**src/rtl/rotary_pkg.sv**
```systemverilog
// Shared types for the rotary step controller: FSM encoding, queued step entry layout
// and direction constants.
package rotary_pkg;

  typedef enum logic {
    IDLE  = 1'b0,
    APPLY = 1'b1
  } state_e;

  typedef struct packed {
    logic dir;
    logic fast;
  } step_entry_t;

  localparam int   ENTRY_W  = $bits(step_entry_t);
  localparam logic DIR_UP   = 1'b1;
  localparam logic DIR_DOWN = 1'b0;

endpackage

```
**src/rtl/step_fifo.sv**
```systemverilog
// Small synchronous FIFO for detent steps. A push into a full FIFO is accepted when a pop
// happens on the same edge; flush empties it and wins over push/pop.
module step_fifo #(
  parameter  int DEPTH   = 4,
  parameter  int ENTRY_W = 2,
  localparam int CNT_W   = $clog2(DEPTH + 1),
  localparam int PTR_W   = $clog2(DEPTH)
) (
  input  logic               clk,
  input  logic               rst_n,
  input  logic               push,
  input  logic               pop,
  input  logic               flush,
  input  logic [ENTRY_W-1:0] wr_data,
  output logic [ENTRY_W-1:0] rd_data,
  output logic               full,
  output logic               empty,
  output logic [CNT_W-1:0]   count
);

  logic [ENTRY_W-1:0] mem [DEPTH];
  logic [PTR_W-1:0]   wr_ptr;
  logic [PTR_W-1:0]   rd_ptr;
  logic               do_push;
  logic               do_pop;

  assign full    = (count == CNT_W'(DEPTH));
  assign empty   = (count == '0);
  assign do_pop  = pop && !empty;
  assign do_push = push && (!full || do_pop);
  assign rd_data = mem[rd_ptr];

  always_ff @(posedge clk) begin
    if (do_push && !flush) begin
      mem[wr_ptr] <= wr_data;
    end
  end

  always_ff @(posedge clk or negedge rst_n) begin
    if (!rst_n) begin
      wr_ptr <= '0;
      rd_ptr <= '0;
      count  <= '0;
    end else if (flush) begin
      wr_ptr <= '0;
      rd_ptr <= '0;
      count  <= '0;
    end else begin
      if (do_push) wr_ptr <= wr_ptr + PTR_W'(1);
      if (do_pop)  rd_ptr <= rd_ptr + PTR_W'(1);
      case ({do_push, do_pop})
        2'b10:   count <= count + CNT_W'(1);
        2'b01:   count <= count - CNT_W'(1);
        default: count <= count;
      endcase
    end
  end

endmodule

```
**src/rtl/rotary_step_controller.sv**
```systemverilog
// Turns detent strobes into a bounded up/down count with acceleration, saturate/wrap
// limits, a queued step buffer, hold and synchronous load/flush.
module rotary_step_controller
  import rotary_pkg::*;
#(
  parameter  int WIDTH       = 10,
  parameter  int MIN_VAL     = 0,
  parameter  int MAX_VAL     = 1023,
  parameter  int FAST_WINDOW = 100,
  parameter  int FAST_STEP   = 8,
  parameter  int FIFO_DEPTH  = 4,
  localparam int PEND_W      = $clog2(FIFO_DEPTH + 1)
) (
  input  logic              Clk,
  input  logic              Reset_N,
  input  logic              Step,
  input  logic              Dir,
  input  logic              Wrap,
  input  logic              Hold,
  input  logic              Load,
  input  logic [WIDTH-1:0]  Load_Value,
  output logic [WIDTH-1:0]  Count,
  output logic              Changed,
  output logic              Limit,
  output logic              Overflow,
  output logic [PEND_W-1:0] Pending,
  output state_e            Dbg_State
);

  localparam int             IVL_W = $clog2(FAST_WINDOW + 1);
  localparam logic [WIDTH:0] MIN_X = (WIDTH + 1)'(MIN_VAL);
  localparam logic [WIDTH:0] MAX_X = (WIDTH + 1)'(MAX_VAL);

  state_e            state_q, state_d;
  step_entry_t       op_q;
  step_entry_t       fifo_wr;
  step_entry_t       fifo_rd;
  logic [IVL_W-1:0]  interval_q;
  logic              last_dir_q;
  logic              fifo_full, fifo_empty;
  logic              pop, push, drop;

  // Valid/ready: a step is accepted when the queue has room or frees a slot on the same
  // edge; the FSM takes the head only in IDLE with Hold and Load both low.
  assign pop     = (state_q == IDLE) && !fifo_empty && !Hold && !Load;
  assign push    = Step && !Load && (!fifo_full || pop);
  assign drop    = Step && !Load && fifo_full && !pop;
  assign fifo_wr = '{dir: Dir,
                     fast: (interval_q < IVL_W'(FAST_WINDOW)) && (Dir == last_dir_q)};

  assign Dbg_State = state_q;

  step_fifo #(
    .DEPTH   (FIFO_DEPTH),
    .ENTRY_W (ENTRY_W)
  ) u_fifo (
    .clk     (Clk),
    .rst_n   (Reset_N),
    .push    (push),
    .pop     (pop),
    .flush   (Load),
    .wr_data (fifo_wr),
    .rd_data (fifo_rd),
    .full    (fifo_full),
    .empty   (fifo_empty),
    .count   (Pending)
  );

  always_comb begin
    state_d = state_q;
    case (state_q)
      IDLE:    if (pop) state_d = APPLY;
      APPLY:   state_d = IDLE;
      default: state_d = IDLE;
    endcase
    if (Load) state_d = IDLE;
  end

  // One extra bit keeps Count+inc and MIN_VAL+inc free of wrap-around.
  logic [WIDTH:0]   cnt_x, inc_x, sum_x, apply_x, load_x;
  logic             apply_limit;
  logic [WIDTH-1:0] count_d;
  logic             limit_d;

  always_comb begin
    cnt_x       = {1'b0, Count};
    inc_x       = op_q.fast ? (WIDTH + 1)'(FAST_STEP) : (WIDTH + 1)'(1);
    sum_x       = cnt_x + inc_x;
    apply_x     = cnt_x;
    apply_limit = 1'b0;
    if (op_q.dir == DIR_UP) begin
      if (sum_x <= MAX_X) begin
        apply_x = sum_x;
      end else begin
        apply_limit = 1'b1;
        apply_x     = Wrap ? MIN_X : MAX_X;
      end
    end else begin
      if (cnt_x >= MIN_X + inc_x) begin
        apply_x = cnt_x - inc_x;
      end else begin
        apply_limit = 1'b1;
        apply_x     = Wrap ? MAX_X : MIN_X;
      end
    end

    load_x = {1'b0, Load_Value};
    if (load_x < MIN_X) load_x = MIN_X;
    if (load_x > MAX_X) load_x = MAX_X;

    count_d = Count;
    limit_d = 1'b0;
    if (Load) begin
      count_d = load_x[WIDTH-1:0];
    end else if (state_q == APPLY) begin
      count_d = apply_x[WIDTH-1:0];
      limit_d = apply_limit;
    end
  end

  always_ff @(posedge Clk or negedge Reset_N) begin
    if (!Reset_N) begin
      state_q    <= IDLE;
      op_q       <= '0;
      Count      <= WIDTH'(MIN_VAL);
      Changed    <= 1'b0;
      Limit      <= 1'b0;
      Overflow   <= 1'b0;
      interval_q <= IVL_W'(FAST_WINDOW);
      last_dir_q <= DIR_UP;
    end else begin
      state_q <= state_d;
      Count   <= count_d;
      Changed <= (count_d != Count);
      Limit   <= limit_d;
      if (pop) op_q <= fifo_rd;

      if (Load)      Overflow <= 1'b0;
      else if (drop) Overflow <= 1'b1;

      // Spacing is tracked even for steps swallowed by a Load.
      if (Step) begin
        interval_q <= '0;
        last_dir_q <= Dir;
      end else if (interval_q < IVL_W'(FAST_WINDOW)) begin
        interval_q <= interval_q + IVL_W'(1);
      end
    end
  end

endmodule

```
**config.mk**
```make
export PLATFORM = ihp-sg13g2
export DESIGN_NAME = rotary_step_controller
export DESIGN_NICKNAME = d
export VERILOG_FILES = /design/src/rtl/rotary_pkg.sv /design/src/rtl/step_fifo.sv /design/src/rtl/rotary_step_controller.sv
export SDC_FILE = /design/constraint.sdc
export NUM_CORES = 1
export LEC_CHECK = 0
export ABC_AREA = 1
export BUFFER_PORTS_ARGS = -buffer_cell sg13g2_buf_2
export CAP_MARGIN = 40
export CORE_ASPECT_RATIO = 1.2
export CORE_UTILIZATION = 50
export DETAILED_ROUTE_END_ITERATION = 8
export MAX_ROUTING_LAYER = Metal4
export PLACE_DENSITY = 0.73
export SLEW_MARGIN = 20
export SYNTH_ARGS = -nofsm -noshare
export SYNTH_HDL_FRONTEND = slang
export SYNTH_SLANG_ARGS = --single-unit
```
**constraint.sdc**
```tcl
create_clock -name Clk -period 1.78 [get_ports Clk]
set_clock_uncertainty 0.05 [all_clocks]
set_input_delay 0.445 -clock Clk [delete_from_list [all_inputs] [get_ports Clk]]
set_output_delay 0.445 -clock Clk [all_outputs]
set_load 0.02 [all_outputs]
```
======== Word level (Yosys, flattened, before mapping) ========
Memories as Yosys holds them, arrays and structs flattened. A register that Yosys moved wholly into a read port is not among the register bits.
Index checks and enable logic that the tools add are counted.
operators by class
  bitwise logic cells ..................... 1
  $lt $le $gt $ge ......................... 3
  shift operators ......................... 0
  muxes and demuxes ....................... 28
  add/sub/neg operators ................... 7
  div/mod/pow operators ................... 0
  equal/unequal tests ..................... 5
  reductions and logical operators ........ 25
  multipliers ............................. 0
operators with widths
  operator              count
  $mux 10               7
  $mux 7                2
  $add 10x4->11         1
  $le 11x10->1 const B  1
  $logic_and 1x1->1     11
  $mux 1                11
  $ge 10x4->1           1
  $ne 10x10->1          1
  $sub 10x4->10         1
  $mux 2                4
  $reduce_bool 2->1     4
  $add 7x1->7 const B   1
  $lt 7x7->1 const B    1
  $logic_not 1->1       6
  $pmux 3 s2            1
  $add 2x1->2 const B   2
  $mux 4                1
  $add 3x1->3 const B   1
  $eq 3x3->1 const B    1
  $logic_not 3->1       1
  $mux 3                1
  $reduce_bool 3->1     1
  $sub 3x1->3 const B   1
  $eq 2x1->1 const B    1
  5 further kinds       6
word-level totals
  output and inout port bits .............. 17
  bits in latches ......................... 0
  register bits after elaboration ......... 29
  memory bits (writable) .................. 8
  bits in read-only memories .............. 0
  input bits .............................. 17
  logic and storage cells ................. 80
  memories kept ........................... 1
memories
  name        depth  width  read ports  clocked after Yosys merged registers in  wr ports  line             RTL
  u_fifo.mem  4      2      1           1                                        1         step_fifo.sv:21  logic [ENTRY_W-1:0] mem [DEPTH];

======== Depth between registers and ports, before layout ========
Gate-level depths: netlist of the first run.
  depth in word-level cells ............... 11
  gate-level depth with buffers ........... 18
  depth with buffers taken out ............ 18

======== By module ========
Synthesis of the first run repeated with hierarchy kept, for this count alone.
unflattened totals
  cell total of the unflattened synthesis .. 353
  area, all modules ....................... 4642.7 µm²
by module, submodules not included
  module                  cells an instance  instances  area each (µm²)  sequential area each (µm²)
  rotary_step_controller  256                1          3213.0           1175.7
  step_fifo               97                 1          1429.7           734.8

======== Worst setup path before layout of the first run ========
Ideal clock, no wire load.
  kind .................................... flip-flop to flip-flop
  start ................................... register Count[0]
  end ..................................... register Changed
  data required time ...................... 1.605 ns
  path slack .............................. -0.082 ns
  library setup time ...................... 0.125 ns
  clock period less this slack ............ 1.862 ns
  stages on the path, launching flop included .. 18
  buffers on the path ..................... 0
  arrival time ............................ 1.687 ns
  cells stage by stage .................... dfrbpq_1 > nand3_1 > nor2_2 > nand2_1 > nand2_2 > nand3_1 > nor3_2 > nand3_1 > nor3_1 > nor2b_1 > nand2_1 > nand2_1 > nand2_1 > nand2_1 > nor2_1 > nand2_1 > nor2_2 > nand3_1
on the way
  word-level cells in the longest chain between the ends .. 7
  elaborated cells on any way between the ends .. 10
  classes of those cells .................. add/sub (2); order compare (2); eq/ne (1); mux (5)
ends and longest elaborated chain
  what                    line                           RTL
  start, declared         rotary_step_controller.sv:22   output logic [WIDTH-1:0] Count,
  start signal, assigned  rotary_step_controller.sv:125  Count <= WIDTH'(MIN_VAL);
  start signal, assigned  rotary_step_controller.sv:133  Count <= count_d;
  $add 10x4->11           rotary_step_controller.sv:88   sum_x = cnt_x + inc_x;
  $le 11x10->1            rotary_step_controller.sv:92   if (sum_x <= MAX_X) begin
  $mux 10                 rotary_step_controller.sv:92
  $mux 10                 rotary_step_controller.sv:91   if (op_q.dir == DIR_UP) begin
  $mux 10                 rotary_step_controller.sv:115  end else if (state_q == APPLY) begin
  $mux 10                 rotary_step_controller.sv:113  if (Load) begin
  $ne 10x10->1 (*)        rotary_step_controller.sv:134  Changed <= (count_d != Count);
  end signal, assigned    rotary_step_controller.sv:134
  end, declared           rotary_step_controller.sv:23   output logic Changed,
Every way passes the cells marked *; elsewhere a longest branch is shown, timed or not.
A chain may end at the register's enable or synchronous reset.

======== Final worst setup path of the first run ========
  start ................................... register, netlist name op_q[0]
  end ..................................... register Changed
on the way
  word-level cells in the longest chain between the ends .. 8
  elaborated cells on any way between the ends .. 11
  classes of those cells .................. add/sub (2); order compare (2); eq/ne (1); mux (6)
ends and longest elaborated chain
  what              line                           RTL
  $mux 4 (*)        rotary_step_controller.sv:87   inc_x = op_q.fast ? (WIDTH + 1)'(FAST_STEP) : (WIDTH + 1)'(1);
  $add 10x4->11     rotary_step_controller.sv:88
  $le 11x10->1      rotary_step_controller.sv:92
  $mux 10           rotary_step_controller.sv:92
  $mux 10 (*)       rotary_step_controller.sv:91
  $mux 10 (*)       rotary_step_controller.sv:115
  $mux 10 (*)       rotary_step_controller.sv:113
  $ne 10x10->1 (*)  rotary_step_controller.sv:134
Marked as above.

==> results.md, run 1 <==
- Full die area: 16900 sq um
- Max-fanout violation count: 0
- Final net count: 469
- PD cells: 542 nW/um^2
- Synth Flop Type: dfrbpq_1
- Most common cell in the netlist: nand2_1
- Post-synthesis compound-gate area fraction: 13.1%
- Accumulated negative setup slack: -0.0463 ns
- DRT Pass-1 Iters: 4
- Syn-to-layout area delta: 23.6%
- Metal3 WL: 3760 microns
- Psw: 0.959 mW
- I/O pin count: 34
- Highest routed layer: Metal4
- P_int: 2.06 mW
- Fin. Hold Viols: 0
- CP max-delay cell: dfrbpq_2
- TAP cells: 0
- CP Data Required Time: 1.84 ns
- RSZ-0062 raised after global routing: true
- Maximum clock frequency: 548 MHz
- Root Buffer: buf_4
- Comb power frac: 35.0%
- Fin area: 5580 sq um
- Reg power frac: 50.4%
- Sequential share of the synthesized area: 42.3%
- Worst-Margin Slew: 0.245 ns
- CTS tree: done
- Post-detail-place hpwl: 7700 microns
- Slew margin rel.: 90.2%
- Switching Fraction: 31.7%
- Total Power: 3.02 mW
- GPL Wtd Cong: 0.602
- Worst-Skew Late Latency: 0.23 ns
- Diodes inserted: 0
- DRT Wirelength: 10100 microns
- Row Count: 27
- Area of the core: 8820 sq um
- Critical path arrival: 1.89 ns
- CTS Hold Bufs: 0
- Initial antenna violation count: 0
- Number of global-route vias before repair: 2467
- MaxCap Viol Count: 0
- First-pass GRT wire length: 15400 microns
- Crit path time final: 1.83 ns
- Main combinational cell family by area after synthesis: simple AND/OR/NAND/NOR gates
- Hold slack final: 0.252 ns
- Clock sinks: 39
- Largest net degree at the start of global routing: 9
- #FFs+latches synth: 39
- Htree depth: 3
- GRT Total Usage: 11.3%
- Port buffer count: 33
- DR vias/cell: 5.82
- Starting Density: 51.2%
- Number of distinct library cells after synthesis: 26
- Post-synthesis xor/xnor area fraction: 3.86%
- Synth cell count leaders: nand2_1, inv_1, dfrbpq_1
- Cell accounting for the most synthesized area: dfrbpq_1
- Synth warn: 1
- CP startpoint kind: flip-flop
- Cells after synthesis: 345
- Post-Syn Area: 4510 sq um
- Failing checks: setup timing
- Status: complete, but fails checks
- Routed length per instance: 22.1 microns
- Synth area leaders: dfrbpq_1, nand2_1, nor2_1
- Die height: 139 microns
- DRT antenna net count: 0
- Die Wd: 122 microns
- Setup crit end kind: flip-flop
- CP max FO: 4
- Syn avg cell area: 13.1 sq um
- Routed Metal4 length: 840 microns
- P_leak: 227 nW
- Post-DP Area: 5130 sq um
- Clock buffer count from CTS: 9
- Clock Path Buffers: 2
- Via count: 2658
- Clock group share of total power: 14.6%
- Worst hold path type: reg -> reg
- Most common cell on crit path: nand2_2
- Yosys top cell area share: 42.3%
- Metal2 WL: 5510 microns
- WS Path Type: reg -> reg
- Drt initial violations: 179
- VDD IR max: 5430 uV
- Overflow after GRT: 0
- CP Cell Sequence: inv_4 > nand3_1 > nor2_2 > nand2_2 > nand2_2 > nand3_1 > nor3_2 > buf_2 > nand4_1 > buf_1 > a21oi_1 > nand2_2 > nand4_1 > nand2_2 > nor2_2 > nand3_1
- DRC viols: 0
- Fillers: 489
- Post-layout util: 63.3%
- Fin. max-slew vios: 0
- Fraction of the mapped netlist area in simple logic gates: 33.6%
- Share of cells above drive strength 1: 23.0%
- Final setup fails: 1
- Final worst-path cycle share: 103%
- Slowest stage delay, CP: 0.22 ns
- Final worst slack: -0.0463 ns
- Clock-pin slew on the worst setup and hold paths: 0.05 ns
- Post-synthesis mux area share: 0.402%
[area by class of cell]
type	count	area (sq um)	area share, %
Tie cell	8	58.1	1.04
Clock buffer	15	174	3.12
Clock inverter	1	5.44	0.0976
Timing Repair Buffer	94	764	13.7
Sequential cell	39	1920	34.4
Inverter	46	261	4.68
Multi-Input combinational cell	254	2400	43.0
[worst paths after layout]
check	startpoint	end	slack [ns]	depth (start not counted)
setup reg to reg	op_q[0]	Changed	-0.05	16
hold / removal	Overflow	Overflow	0.25	2
setup / recovery	op_q[0]	Changed	-0.05	16
max in group asynchronous	Reset_N	Count[5]	0.94	2
min in group asynchronous	Reset_N	Count[1]	0.42	1
hold reg to reg	Overflow	Overflow	0.25	2
[state kept, by name (all words and copies together), names as in the netlist]
register	count
interval_q	7
Dbg_State	1
Overflow	1
u_fifo.rd_ptr	2
u_fifo.wr_ptr	2
Changed	1
last_dir_q	1
op_q	2
Count	10
u_fifo.count	3
Limit	1
u_fifo.mem	8
[power by group through the flow]
stage	Clock [mW]	Sequential [mW]	Combinational [mW]
after floorplan	0	1.56	0.588
after global placement	0	1.53	0.924
after detailed placement	0	1.53	0.947
after CTS	0.452	1.52	0.990
after global routing	0.487	1.54	1.17
final	0.441	1.52	1.06
[cells in the final DEF (no fill, tap or decap)]
master,count
buf_1,58
nand2_1,54
inv_1,43
buf_2,41
dfrbpq_1,36
nor2_1,27
nand2_2,26
a21oi_1,25
nand3_1,25
o21ai_1,24
nor2_2,13
xnor2_1,11
nor3_1,10
buf_4,10
a22oi_1,8
tiehi,8
nand4_1,5
nand2b_1,4
dfrbpq_2,3
inv_2,3
nor3_2,3
a21o_1,3
nor2b_2,3
nand3b_1,3
nor2b_1,3
a21oi_2,2
and3_1,2
inv_4,1
xor2_1,1
and2_1,1
mux2_1,1
[critical path: cells and delay by family, from the launching register on]
family	cells	cell delay (ns)
flip-flops	1	0.22
AND/OR/NAND/NOR	12	1.07
AO/OA/AOI/OAI	1	0.09
buffers and inverters	3	0.27
[logic make-up after synthesis]
| family | after synthesis |
|---|---|
| buffers and inverters | 51 |
| flip-flops | 39 |
| other | 1 |
| multiplexers | 1 |
| XOR/XNOR | 12 |
| AO/OA/AOI/OAI | 62 |
| AND/OR/NAND/NOR | 179 |
[stage by stage]
| step | instances | setup slack, ns |
|---|---|---|
| after global placement | 420 | -0.0134 |
| after CTS | 450 | -0.00179 |
| after detailed placement | 420 | -0.107 |
| final | 457 | -0.0463 |
| after global routing | 457 | -0.196 |
| after floorplan | 352 | -0.0293 |
[routing by layer]
metal	track usage [%]	vias up
Metal3	10.8	118
Metal4	0.670	0
Metal5	-	-
Metal1	-	1370
Metal2	22.5	1170
[what timing repair did]
action | in CTS | in global routing
resized for setup | 15 | 18
gates cloned | 0 | 0
endpoints found under the setup margin | 1 | 3
setup buffers | 14 | 8
pin swaps | 11 | 14
(Power assumes the default switching activity.)
==> run 2, diff against run 1 <==
ABC_AREA = default   (was 1)
BUFFER_PORTS_ARGS = -buffer_cell sg13g2_buf_4   (was -buffer_cell sg13g2_buf_2)
CORE_ASPECT_RATIO = 1.1   (was 1.2)
PLACE_DENSITY = 0.72   (was 0.73)
==> run 2 against run 1 <==
The flow now finishes without violations. First-iteration DRC count increased by 11%. Register-to-register slack better by 0.27 ns. Combinational power shrank 25%. Sequential power down 3%. Wire length shrank 2.2%. Maximum frequency up 17%. Critical path type unchanged. Non-clock buffer count is 28 lower.
==> results.md, run 2 <==
- Status: complete, no violations
- Final setup fails: 0 (-1)
- WS Path Type: reg -> reg
- Post-layout util: 58.3% (-5.0 points)
- Final worst-path cycle share: 87.4% (-15 points)
- Most common cell in the netlist: dfrbpq_1
- Clock buffer count from CTS: 9 (unchanged)
- Final worst slack: 0.224 ns (+0.270 ns)
- Commonest non-fill, non-tap cells in the layout: buf_4, dfrbpq_1, nor2_1, o21ai_1
- Fin. max-slew vios: 0 (unchanged)
- Syn-to-layout area delta: 12.4%
- Hold slack final: 0.253 ns (+0.00112 ns)
- DRC viols: 0 (unchanged)
- #FFs+latches synth: 39 (unchanged)
- Port buffer count: 33 (unchanged)
- CTS tree: done
- Via count: 2612 (-1.7%)
- P_leak: 279 nW (+23%)
- Post-synthesis compound-gate area fraction: 13.9% (+0.74 points)
- Yosys top cell area share: 37.8% (-4.6 points)
- Worst hold path type: reg -> reg
- Accumulated negative setup slack: 0 ns (+0.0463 ns)
- GRT Total Usage: 10.8% (-0.46 points)
- Row Count: 27 (unchanged)
- Worst-Margin Slew: 0.336 ns (+0.0909 ns)
- CP Data Required Time: 1.84 ns (about the same)
- Sequential share of the synthesized area: 37.8% (-4.6 points)
- Clock-pin slew on the worst setup and hold paths: 0.04 ns (about the same)
- Max-fanout violation count: 0 (unchanged)
- Metal3 WL: 4170 microns (+11%)
- Fraction of the mapped netlist area in simple logic gates: 28.3% (-5.3 points)
- TAP cells: 0 (unchanged)
- Area of the core: 9750 sq um (+11%)
- DRT Wirelength: 9880 microns (-2.2%)
- GPL Wtd Cong: 0.581 (-3.5%)
- Initial antenna violation count: 0 (unchanged)
- Number of distinct library cells after synthesis: 39 (+50%)
- Clock Path Buffers: 2 (unchanged)
- Routed length per instance: 24.4 microns (+10%)
- Largest net degree at the start of global routing: 9 (unchanged)
- MaxCap Viol Count: 0 (unchanged)
- CP Launch Point: Count[7]
- CP Cell Sequence: nand3_1 > nor2_1 > a21o_1 > o21ai_1 > o21ai_1 > nor4_2 > nand4_1
- Clock sinks: 39 (unchanged)
- Post-synthesis xor/xnor area fraction: 6.89% (+3.0 points)
- Crit path time final: 1.56 ns (-0.270 ns)
- RSZ-0062 raised after global routing: false
- Root Buffer: buf_4
- Share of cells above drive strength 1: 14.8% (-8.2 points)
- Post-detail-place hpwl: 7790 microns (+1.2%)
- R2R Path End: Changed
- Die height: 140 microns (+1.0%)
- Total Power: 2.66 mW (-12%)
- WHS Endpoint: interval_q[5]
- Largest registers: Count x10, u_fifo.mem x8, interval_q x7
- R2r setup slk: 0.22 ns (+0.27 ns)
- DRT antenna net count: 0 (unchanged)
- FF-to-FF path depth: 7 (-9)
- Die Wd: 131 microns (+7.5%)
- Main combinational cell family by area after synthesis: simple AND/OR/NAND/NOR gates
- Htree depth: 3 (unchanged)
- Overflow after GRT: 0 (unchanged)
- Maximum clock frequency: 643 MHz (+17%)
- Most common cell on crit path: o21ai_1
- Cells after synthesis: 338 (-2.0%)
- Full die area: 18400 sq um (+8.6%)
- Drt initial violations: 199 (+11%)
- CP max-delay cell: nor2_1
- PostCTS Resize Cnt: 0 (-15)
- Hold Path Origin: interval_q[6]
- Diodes inserted: 0 (unchanged)
- Synth warn: 1 (unchanged)
- Starting Density: 51.9% (+0.70 points)
- Synth cell count leaders: dfrbpq_1, nor2_1, o21ai_1
- CTS Hold Bufs: 0 (unchanged)
- Critical path arrival: 1.62 ns (-0.27 ns)
- DR vias/cell: 6.45 (+11%)
- Origin of the critical flop-to-flop path: Count[7]
- Synth Flop Type: dfrbpq_1
- Slowest stage delay, CP: 0.29 ns (+0.07 ns)
- Number of global-route vias before repair: 2633 (+6.7%)
- Slew margin rel.: 86.6% (-3.6 points)
- First-pass GRT wire length: 16000 microns (+3.7%)
- I/O pin count: 34 (unchanged)
- Hold Crit Depth: 2 (unchanged)
- Post-synthesis mux area share: 5.45% (+5.1 points)
- Cell accounting for the most synthesized area: dfrbpq_1
- Post-CTS setup buffers: 0 (-14)
- Pre-CTS setup slack: 0.130 ns (+0.236 ns)
- Top reg by flops: Count
- Syn avg cell area: 15.0 sq um (+14%)
- VDD IR max: 4110 uV (-24%)
- Metal2 WL: 4910 microns (-11%)
- DRT Pass-1 Iters: 4 (unchanged)
- Fin. Hold Viols: 0 (unchanged)
- Worst-Skew Late Latency: 0.23 ns (about the same)
- Synth area leaders: dfrbpq_1, o21ai_1, nor2_1
- CP startpoint kind: flip-flop
- Final net count: 423 (-9.8%)
- PD cells: 468 nW/um^2 (-14%)
- Post-Syn Area: 5060 sq um (+12%)
- Most common cell after layout, fill and taps aside: buf_4
- Max reg flops: 10 (unchanged)
- Routed Metal4 length: 803 microns (-4.4%)
- CP max FO: 6 (+2)
- Setup crit end kind: flip-flop
[run 2: area by class of cell]
class	instances	area, sq um
Multi-Input combinational cell	265	2760
Sequential cell	39	1910
Timing Repair Buffer	66	722
Clock buffer	9	131
Fill cell	561	4070
Tie cell	8	58.1
Clock inverter	1	5.44
Inverter	17	98.0
[run 2: layer usage]
metal | GRT usage, % | share of wire [%]
Metal5 | - | 0
Metal4 | 0.966 | 8.1
Metal3 | 11.2 | 42
Metal2 | 20.1 | 50
[run 2: cells by family after synthesis]
group | Yosys count
buffers and inverters | 33
xor gates and xnor gates | 24
muxes | 13
DFF | 39
and+or+nand+nor | 157
other | 1
AOI/OAI and AO/OA | 71
[run 2: worst max-delay path, delay by kind of cell (launching register included)]
family / cells / cell delay (ns)
DFF: 1 / 0.26
and+or+nand+nor: 4 / 0.64
AOI/OAI and AO/OA: 3 / 0.48
[run 2: worst max path at each step]
stage / endpoint / slack, ns / cells past startpoint
4_1_cts: Changed / 0.21 / 9
6_report: Changed / 0.22 / 7
3_3_place_gp: Changed / 0.17 / 9
2_1_floorplan: Changed / 0.25 / 9
5_1_grt: Changed / 0.02 / 9
3_5_place_dp: Changed / 0.13 / 9
[run 2: metrics by stage]
step	area [sq um]	std cells
floorplan	5110	345
global placement	5550	395
detailed placement	5550	395
CTS	5680	405
global route	5680	405
finish	5680	405
[run 2: where the power goes]
group	internal (mW)	switching, mW	total, mW
Combinational	0.350	0.445	0.796
Clock	0.187	0.203	0.390
Sequential	1.37	0.103	1.47
==> run 3, diff against run 2 <==
CELL_PAD_IN_SITES_DETAIL_PLACEMENT = 1   (was default)
CELL_PAD_IN_SITES_GLOBAL_PLACEMENT = 1   (was default)
CORE_UTILIZATION = 42   (was 50)
MAX_ROUTING_LAYER = default   (was Metal4)
PLACE_DENSITY = 0.76   (was 0.72)
==> run 3 against run 2 <==
Global-route usage decreased by 3.2 points. Setup slack lost 0.095 ns. Register-to-register slack worse by 0.095 ns. Maximum frequency down 5.8%. Core utilization fell by 9.7 points. Critical endpoint unchanged.
==> results.md, run 3 (synthesis results as in run 2) <==
- Worst-Skew Late Latency: 0.23 ns (about the same)
- Crit path time final: 1.65 ns (+0.0955 ns)
- CP startpoint kind: flip-flop
- Area of the core: 11800 sq um (+21%)
- DRT antenna net count: 0 (unchanged)
- Setup crit end kind: flip-flop
- Number of global-route vias before repair: 2675 (+1.6%)
- Maximum clock frequency: 606 MHz (-5.8%)
- Worst-Margin Slew: 0.320 ns (-0.0164 ns)
- Overflow after GRT: 0 (unchanged)
- Area of the multi-input gates: 2760 sq um (unchanged)
- Slew margin rel.: 87.2% (+0.65 points)
- Die height: 150 microns (+6.8%)
- CP max-delay cell: or3_2
- Full die area: 21000 sq um (+14%)
- CP Data Required Time: 1.82 ns (-0.02 ns)
- Grt Metal2 use: 21.4% (+1.4 points)
- First-pass GRT wire length: 17700 microns (+11%)
- DRT Pass-1 Iters: 4 (unchanged)
- Hold slack final: 0.264 ns (+0.0111 ns)
- Fillers: 849 (+51%)
- Initial antenna violation count: 0 (unchanged)
- Clock Path Buffers: 2 (unchanged)
- Largest net degree at the start of global routing: 9 (unchanged)
- Row Count: 30 (+11%)
- CP Launch Point: Count[1]
- FF+latch area: 1910 sq um (unchanged)
- GRT Total Usage: 7.58% (-3.2 points)
- PD cells: 466 nW/um^2 (-0.35%)
- CTS Hold Bufs: 0 (unchanged)
- Clock buffer count from CTS: 9 (unchanged)
- Post-layout util: 48.6% (-9.7 points)
- Fin. max-slew vios: 0 (unchanged)
- Status: complete, no violations
- Max-fanout violation count: 0 (unchanged)
- Via count: 2641 (+1.1%)
- Most common cell after layout, fill and taps aside: buf_4
- Hold Path Origin: interval_q[6]
- Die Wd: 140 microns (+6.7%)
- Share of cells above drive strength 1: 14.5% (-0.29 points)
- Origin of the critical flop-to-flop path: Count[1]
- Clock-pin slew on the worst setup and hold paths: 0.04 ns (about the same)
- Routed length per instance: 26.9 microns (+10%)
- DR vias/cell: 6.39 (-0.85%)
- CP max FO: 5 (-1)
- DRT Wirelength: 11100 microns (+13%)
- Root Buffer: buf_4
- WS Path Type: reg -> reg
- Largest registers: Count x10, u_fifo.mem x8, interval_q x7
- Commonest non-fill, non-tap cells in the layout: buf_4, dfrbpq_1, buf_1
- CTS tree: done
- Htree depth: 3 (unchanged)
- Final net count: 431 (+1.9%)
- Port buffer count: 33 (unchanged)
- GPL Wtd Cong: 0.460 (-21%)
- P_leak: 369 nW (+32%)
- DRC viols: 0 (unchanged)
- Diodes inserted: 0 (unchanged)
- Post-detail-place hpwl: 8950 microns (+15%)
- Slowest stage delay, CP: 0.24 ns (-0.05 ns)
- Syn-to-layout area delta: 13.5%
- I/O pin count: 34 (unchanged)
- CP Cell Sequence: or3_2 > a21oi_2 > nand4_1 > mux2_1 > a21oi_2 > xor2_1 > o21ai_1 > nand4_1
- Top reg by flops: Count
- Max reg flops: 10 (unchanged)
- Final setup fails: 0 (unchanged)
- Grt Metal4 use: 0% (-0.97 points)
- Critical path arrival: 1.69 ns (+0.07 ns)
- Fin. Hold Viols: 0 (unchanged)
- Starting Density: 42.8% (-9.1 points)
- GR peak layer: Metal2
- Worst hold path type: reg -> reg
- Clock sinks: 39 (unchanged)
- TAP cells: 0 (unchanged)
- MaxCap Viol Count: 0 (unchanged)
- Metal3 Resource Use GR: 10.4% (-0.80 points)
- VDD IR max: 5760 uV (+40%)
- Final worst-path cycle share: 92.8% (+5.4 points)
- Drt initial violations: 156 (-22%)
-- run 3: cell count changes in the layout (fill, tap and decap cells not counted), sizes merged --
| cell | previous run | this run |
|---|---|---|
| buf | 75 | 83 |
-- run 3: worst max-delay path: cells and delay by family (launching register included) --
kind            cells  cell delay, ns
flops               1            0.23
xor+xnor            1            0.13
simple gates        3            0.58
compound gates      3            0.33
mux                 1            0.20
-- run 3: per-stage QoR --
stage / std cells / instance area (sq um) / worst slack [ns] / setup TNS [ns] / power [mW]
after global placement: 399 / 5570 / 0.111 / 0 / 2.27
after floorplan: 345 / 5110 / 0.248 / 0 / 2.06
final: 413 / 5740 / 0.129 / 0 / 2.67
after CTS: 409 / 5710 / 0.0924 / 0 / 2.69
after detailed placement: 399 / 5570 / 0.104 / 0 / 2.29
after global routing: 413 / 5740 / -0.00475 / -0.00475 / 2.83
-- run 3: path summary, 6_finish.rpt --
kind                                     to  slack [ns]  cells past startpoint
setup / recovery                    Changed        0.13                      8
hold / removal                interval_q[5]        0.26                      2
setup reg to reg                    Changed        0.13                      8
hold reg to reg               interval_q[5]        0.26                      2
max in group asynchronous          Count[4]        0.98                      2
min in group asynchronous  u_fifo.wr_ptr[0]        0.38                      1
-- run 3: where the power goes --
group,internal [mW],switching (mW)
logic,0.353,0.463
clock network,0.187,0.197
registers,1.37,0.106
-- run 3: routing by layer --
metal | vias to the layer above | share of wire [%] | routed length [microns]
Metal4 | 0 | 3.1 | 344
Metal5 | - | 0 | 0
Metal2 | 1227 | 58 | 6440
Metal3 | 58 | 39 | 4330
Metal1 | 1356 | - | -
-- run 3: final cells by class --
| cell class | instances | share of cell area [%] |
|---|---|---|
| clock buffers | 9 | 2.28 |
| clock inverters | 1 | 0.0948 |
| inverters | 17 | 1.71 |
| multi-input cells | 265 | 48.0 |
| flip-flops and latches | 39 | 33.3 |
| tie cells | 8 | 1.01 |
| repair buffers | 74 | 13.6 |
-- run 3: what timing repair did --
item,CTS,global route
setup endpoints to repair,0,1
resized for setup,0,0
setup buffers,0,4
